--- src/rtl/mux_scan_n_pkg.sv ---
// Shared types and helpers for the N-to-1 scan multiplexer and its round-robin finder.
package mux_pkg;

   typedef enum logic {
      MODE_DIRECT = 1'b0,
      MODE_SCAN   = 1'b1
   } mode_e;

   typedef enum logic [0:0] {
      ST_DIRECT = 1'b0,
      ST_SCAN   = 1'b1
   } state_e;

   // Bits needed to index v items; never less than 1 so a 1-entry range still has a port.
   function automatic int clog2(input int v);
      int r;
      r = 0;
      while ((1 << r) < v) r++;
      return (r < 1) ? 1 : r;
   endfunction

endpackage

--- src/rtl/mux_scan_n_if.sv ---
// Channel bus between the multi-channel sources/controller and the scan multiplexer.
interface mux_scan_n_if #(
   parameter int N = 8,
   parameter int W = 1
);
   localparam int SW = mux_pkg::clog2(N);

   logic [N*W-1:0] in_bus;
   logic [SW-1:0]  sel;
   logic           mode;
   logic           en;
   logic [N-1:0]   mask;
   logic [W-1:0]   out;
   logic [SW-1:0]  out_sel;
   logic           out_valid;

   // No back-pressure: out/out_sel are qualified by out_valid and held while en=0;
   // out_valid=0 marks an illegal select or a masked/empty scan slot (out is then 0 or stale channel data).
   modport master (
      output in_bus, sel, mode, en, mask,
      input  out, out_sel, out_valid
   );

   modport slave (
      input  in_bus, sel, mode, en, mask,
      output out, out_sel, out_valid
   );
endinterface

--- src/rtl/mux_scan_n_rr_next.sv ---
// Combinational circular search for the next unmasked index after ptr (wraps N-1 -> 0).
module rr_next #(
   parameter int N  = 8,
   parameter int SW = mux_pkg::clog2(N)
) (
   input  logic [SW-1:0] ptr,
   input  logic [N-1:0]  mask,
   output logic [SW-1:0] next,
   output logic          any_unmasked
);

   int            j;
   logic [SW-1:0] idx;
   logic          found;

   // Offset N revisits ptr itself, so a lone unmasked channel keeps the pointer.
   always_comb begin
      next  = ptr;
      found = 1'b0;
      j     = 0;
      idx   = '0;
      for (int i = 1; i <= N; i++) begin
         j = int'(ptr) + i;
         if (j >= N) j = j - N;
         idx = SW'(j);
         if (!found && !mask[idx]) begin
            next  = idx;
            found = 1'b1;
         end
      end
      any_unmasked = found;
   end

endmodule

--- src/rtl/mux_scan_n.sv ---
// Registered N-to-1 multiplexer: direct select, or automatic scan of unmasked channels with a fixed dwell.
module mux_scan_n
   import mux_pkg::*;
#(
   parameter int N     = 8,
   parameter int W     = 1,
   parameter int DWELL = 1
) (
   input  logic         clk,
   input  logic         rst_n,
   mux_scan_n_if.slave  bus,
   output state_e       dbg_state
);

   localparam int SW = clog2(N);
   localparam int CW = clog2(DWELL);
   localparam logic [CW-1:0] CNT_LAST = CW'(DWELL - 1);

   localparam logic [0:0] S_DIRECT = 1'b0;
   localparam logic [0:0] S_SCAN   = 1'b1;

   logic [0:0]    state_q, state_d;
   logic [SW-1:0] ptr_q, ptr_d;
   logic [CW-1:0] cnt_q, cnt_d;
   logic [W-1:0]  out_q, out_d;
   logic [SW-1:0] out_sel_q, out_sel_d;
   logic          out_valid_q, out_valid_d;

   logic [SW-1:0] next_ptr;
   logic          any_unmasked;
   logic          sel_ok;
   logic          scan_req;

   function automatic logic [W-1:0] pick(input logic [N*W-1:0] bus_v, input logic [SW-1:0] idx);
      logic [W-1:0] r;
      r = '0;
      for (int k = 0; k < N; k++) begin
         if (idx == SW'(k)) r = bus_v[k*W +: W];
      end
      return r;
   endfunction

   // Only a non-power-of-two N has select codes that do not name a channel.
   if (N == (1 << SW)) begin : g_sel_full
      assign sel_ok = 1'b1;
   end else begin : g_sel_part
      assign sel_ok = (bus.sel < SW'(N));
   end

   assign scan_req = (mode_e'(bus.mode) == MODE_SCAN);

   rr_next #(.N(N), .SW(SW)) u_rr_next (
      .ptr          (ptr_q),
      .mask         (bus.mask),
      .next         (next_ptr),
      .any_unmasked (any_unmasked)
   );

   always_comb begin
      state_d     = state_q;
      ptr_d       = ptr_q;
      cnt_d       = cnt_q;
      out_d       = out_q;
      out_sel_d   = out_sel_q;
      out_valid_d = out_valid_q;
      if (bus.en) begin
         if (state_q == S_DIRECT) begin
            out_d       = sel_ok ? pick(bus.in_bus, bus.sel) : '0;
            out_sel_d   = bus.sel;
            out_valid_d = sel_ok;
            ptr_d       = sel_ok ? bus.sel : '0;
            cnt_d       = '0;
            if (scan_req) state_d = S_SCAN;
         end else begin
            out_d       = any_unmasked ? pick(bus.in_bus, ptr_q) : '0;
            out_sel_d   = ptr_q;
            out_valid_d = ~bus.mask[ptr_q];
            // Leaving scan overrides a coincident dwell expiry: the pointer reloads from sel.
            if (!scan_req) begin
               state_d = S_DIRECT;
               ptr_d   = sel_ok ? bus.sel : '0;
               cnt_d   = '0;
            end else if (bus.mask[ptr_q] || (cnt_q == CNT_LAST)) begin
               ptr_d = next_ptr;
               cnt_d = '0;
            end else begin
               cnt_d = cnt_q + 1'b1;
            end
         end
      end
   end

   always_ff @(posedge clk or negedge rst_n) begin
      if (!rst_n) begin
         state_q     <= S_DIRECT;
         ptr_q       <= '0;
         cnt_q       <= '0;
         out_q       <= '0;
         out_sel_q   <= '0;
         out_valid_q <= 1'b0;
      end else begin
         state_q     <= state_d;
         ptr_q       <= ptr_d;
         cnt_q       <= cnt_d;
         out_q       <= out_d;
         out_sel_q   <= out_sel_d;
         out_valid_q <= out_valid_d;
      end
   end

   assign bus.out       = out_q;
   assign bus.out_sel   = out_sel_q;
   assign bus.out_valid = out_valid_q;
   assign dbg_state     = state_e'(state_q);

endmodule

--- src/flat_wrapper.sv ---
// flat-port wrapper written by rule: the top's interface ports become plain ports
module mux_scan_n_flat import mux_pkg::*;
#(
   parameter int N     = 8,
   parameter int W     = 1,
   parameter int DWELL = 1
)
  (clk, rst_n, dbg_state, bus_in_bus, bus_sel, bus_mode, bus_en, bus_mask, bus_out, bus_out_sel, bus_out_valid);
  mux_scan_n_if #(.N(N), .W(W)) bus_i ();
  input  logic clk;
  input  logic rst_n;
  output state_e dbg_state;
  input wire logic [$bits(bus_i.in_bus)-1:0] bus_in_bus;
  input wire logic [$bits(bus_i.sel)-1:0] bus_sel;
  input wire logic [$bits(bus_i.mode)-1:0] bus_mode;
  input wire logic [$bits(bus_i.en)-1:0] bus_en;
  input wire logic [$bits(bus_i.mask)-1:0] bus_mask;
  output wire logic [$bits(bus_i.out)-1:0] bus_out;
  output wire logic [$bits(bus_i.out_sel)-1:0] bus_out_sel;
  output wire logic [$bits(bus_i.out_valid)-1:0] bus_out_valid;
  assign bus_i.in_bus = bus_in_bus;
  assign bus_i.sel = bus_sel;
  assign bus_i.mode = bus_mode;
  assign bus_i.en = bus_en;
  assign bus_i.mask = bus_mask;
  assign bus_out = bus_i.out;
  assign bus_out_sel = bus_i.out_sel;
  assign bus_out_valid = bus_i.out_valid;
  mux_scan_n #(.N(N), .W(W), .DWELL(DWELL)) u_core (.clk(clk), .rst_n(rst_n), .bus(bus_i), .dbg_state(dbg_state));
endmodule
--- config.mk ---
export PLATFORM = ihp-sg13g2
export DESIGN_NAME = mux_scan_n_flat
export DESIGN_NICKNAME = d
export VERILOG_FILES = /design/src/rtl/mux_scan_n_pkg.sv /design/src/rtl/mux_scan_n_if.sv /design/src/rtl/mux_scan_n_rr_next.sv /design/src/rtl/mux_scan_n.sv /design/src/flat_wrapper.sv
export SDC_FILE = /design/constraint.sdc
export NUM_CORES = 1
export LEC_CHECK = 0
export ABC_AREA = 0
export BUFFER_PORTS_ARGS = -buffer_cell sg13g2_buf_4
export CAP_MARGIN = 15
export CORE_MARGIN = 25
export CORE_UTILIZATION = 40
export DETAILED_ROUTE_END_ITERATION = 12
export MAX_ROUTING_LAYER = Metal4
export SKIP_LAST_GASP = 1
export SYNTH_ARGS = -nofsm -noshare
export SYNTH_HDL_FRONTEND = slang
export SYNTH_SLANG_ARGS = --single-unit
--- constraint.sdc ---
create_clock -name clk -period 1.25 [get_ports clk]
set_input_delay 0.125 -clock clk [delete_from_list [all_inputs] [get_ports clk]]
set_output_delay 0.125 -clock clk [all_outputs]
set_load 0.05 [all_outputs]
==> key figures <==
STA
  – Slew Limit Fails: 0
  – Final setup fails: 5
  – Final period util: 1.21
  – Final min period: 1510 ps
  – Clock Skew: 3.09 ps
  – Setup TNS: -724 ps
  – Pin slew with the least headroom to its limit: 173 ps
  – Setup WS post-layout: -260 ps
  – RSZ-0062 raised after global routing: true
  – Fmax: 0.662 GHz
  – Max-fanout violation count: 0
  – Final hold violation count: 0
  – Relative slew slack: 0.931
  – Worst Hold Slack: 141 ps

Routing
  – Vias per Instance: 6.05
  – Top Metal Used: Metal4
  – Metal2 wire length: 4.05 mm
  – WL Metal4: 116 um
  – Residual DRC: 0
  – Final ANT Viol Nets: 0
  – Wirelength, routed: 7.01 mm
  – Wire per inst: 23.9 um
  – Routed Metal3 length: 2.85 mm
  – Initial DRC Count: 93
  – Vias: 1,773
  – TritonRoute pass-1 iters: 4

Setup path
  – CP endpoint kind: register
  – Critical path type: register to register
  – Reg2reg start: u_core.ptr_q[1]$_DFFE_PN0P_
  – R2r endpoint: u_core.ptr_q[1]$_DFFE_PN0P_
  – Reg2reg setup slack: -260 ps
  – Worst Reg-to-Reg Cells: 9
  – Worst path required time: 1300 ps
  – CP Launch Type: register
  – Arrival time worst endpoint: 1560 ps
  – Worst Path Max Fanout: 8

Pwr
  – Peak VDD IR: 6840 uV
  – Pwr per Cell Area: 681 mW/mm^2
  – Tot Pwr: 2.56 mW
  – Leakage: 196 nW

Cells and area
  – Share of cells above drive strength 1: 0.212
  – Commonest non-fill, non-tap cell in the layout: buf_1
  – Area grow syn2layout: 33.6%
  – Post-route cell area: 0.00376 mm^2
  – Antenna diodes: 0
  – Post-layout util: 0.571
  – Most frequent cells in the layout: 69 x buf_1, 35 x buf_4, 18 x a21oi_1
  – Final net count: 317
  – Final std cells w/o fill: 293
  – # fillers: 400

CTS
  – H-tree levels: 1
  – CTS Hold Bufs: 0
  – Clock root buffer: buf_4
  – Worst-skew pair later-pin latency: 170 ps
  – Clk slew on worst S/H paths: 40 ps
  – Bufs on Longest Clock Path: 2
  – Sink Count: 9
  – TritonCTS clock tree: done
  – Number of buffers created by CTS: 3

Global routing
  – Largest net degree at the start of global routing: 9
  – GRT overflow: 0
  – Vias in the first global route: 1,756
  – First-pass GRT wire length: 10.8 mm
  – Gr usage total: 0.0727
  – Initial antenna violation count: 0

Synth
  – Post-synthesis mux area share: 0.274
  – Area fraction in compound gates after synthesis: 0.178
  – Sequential fraction of the synthesis area: 0.157
  – Largest family of logic cells by synthesized area: multiplexers
  – YS warnings: 1
  – Simple-gate share of the synthesized area: 0.253
  – Post-Synthesis Cells: 193
  – Mapped cell area: 0.00282 mm^2
  – Leading area contributor after synthesis: mux4_1
  – Synth top area share: 0.203
  – Synth area leaders: mux4_1 20%, dfrbpq_1 16%, a21oi_1 6.4%
  – Post-synthesis xor/xnor area fraction: 0.00515
  – Flops & latches, synth: 9
  – Synth unique cells: 31
  – Synthesized area per cell: 14.6 um^2
  – Post-Syn Nets: 216

Floorplanning
  – Die Ht: 134 um
  – Core Rows: 21
  – Area of the die: 0.0179 mm^2
  – Core area: 0.00659 mm^2
  – Die width: 134 um
  – TAP cells: 0
  – # IOs: 29
  – Initial Utilization: 0.427

Place
  – Count of input and output buffers: 28
  – Setup WS pre-CTS: -226 ps
  – Dpl hpwl: 5.69 mm
  – Placed instance count: 278
  – DP Area: 0.00353 mm^2
  – RePlAce Congestion: 0.609

Outcome
  – Failing checks: setup timing
  – Status: complete, but fails checks

Worst hold path
  – Hold Crit Class: input pin to async pin

Job
  – Maxcap violations: 0
## flip-flops by register name, indices dropped and copies added (netlist names)
register              cells
u_core.bus.out_valid      1
u_core.ptr_q              3
u_core.dbg_state          1
u_core.bus.out            1
u_core.bus.out_sel        3
## layout make-up
type / count / area (um^2) / share of cell area
clock buffers: 3 / 43.5 / 0.0116
clock inverters: 1 / 5.44 / 0.00145
multi-input cells: 155 / 2050 / 0.544
flip-flops and latches: 9 / 443 / 0.118
repair buffers: 115 / 1160 / 0.310
inverters: 10 / 58.1 / 0.0154
## where the power goes
group / total, mW / internal (mW) / switching, mW
Combinational: 1.88 / 1.02 / 0.867
Clock: 0.155 / 0.0903 / 0.0644
Sequential: 0.523 / 0.471 / 0.0517
## per-layer routing
layer,track usage,vias to the layer above
Metal1,-,934
Metal2,0.140,810
Metal3,0.0767,29
Metal4,0,0
Metal5,-,-
## Yosys cell counts, drive strengths merged
master / count
dfrbpq: 9
a22oi: 4
or2: 1
buf: 19
nor2: 16
nand2b: 4
nand3b: 3
nor2b: 15
or3: 1
nand4: 3
mux4: 15
and3: 4
nand3: 9
mux2: 11
nor4: 3
xnor2: 1
inv: 10
a221oi: 5
o21ai: 17
nand2: 12
a21o: 4
a21oi: 20
and2: 6
nor3: 1
## cell families after synthesis
| family | after synthesis |
|---|---|
| AND/OR/NAND/NOR | 78 |
| flip-flops | 9 |
| AO/OA/AOI/OAI | 50 |
| buffers and inverters | 29 |
| multiplexers | 26 |
| XOR/XNOR | 1 |
## worst max path at each step
stage	startpoint	to	slack, ps	cells after the start
floorplan	u_core.ptr_q[1]$_DFFE_PN0P_	u_core.ptr_q[1]$_DFFE_PN0P_	-70	10
global placement	u_core.ptr_q[1]$_DFFE_PN0P_	u_core.ptr_q[1]$_DFFE_PN0P_	-220	8
detailed placement	u_core.ptr_q[1]$_DFFE_PN0P_	u_core.ptr_q[1]$_DFFE_PN0P_	-230	8
CTS	u_core.ptr_q[1]$_DFFE_PN0P_	u_core.ptr_q[1]$_DFFE_PN0P_	-230	8
global route	u_core.ptr_q[2]$_DFFE_PN0P_	u_core.ptr_q[1]$_DFFE_PN0P_	-320	9
finish	u_core.ptr_q[1]$_DFFE_PN0P_	u_core.ptr_q[1]$_DFFE_PN0P_	-260	9
## what timing repair did
action,CTS,global route
pin swaps,4,11
gates cloned,0,0
endpoints found under the setup margin,4,5
setup buffers,3,9
gates resized for setup,7,10
## worst max-delay path, stage by stage, from the launching register on
cell and delay (ps):
dfrbpq_2 250, buf_8 110, mux4_1 200, buf_1 70, buf_1 80, and3_1 140, a221oi_1 90, a21o_1 130
a221oi_1 180, mux2_1 140
Note: power is estimated with default switching activity, not from simulation.
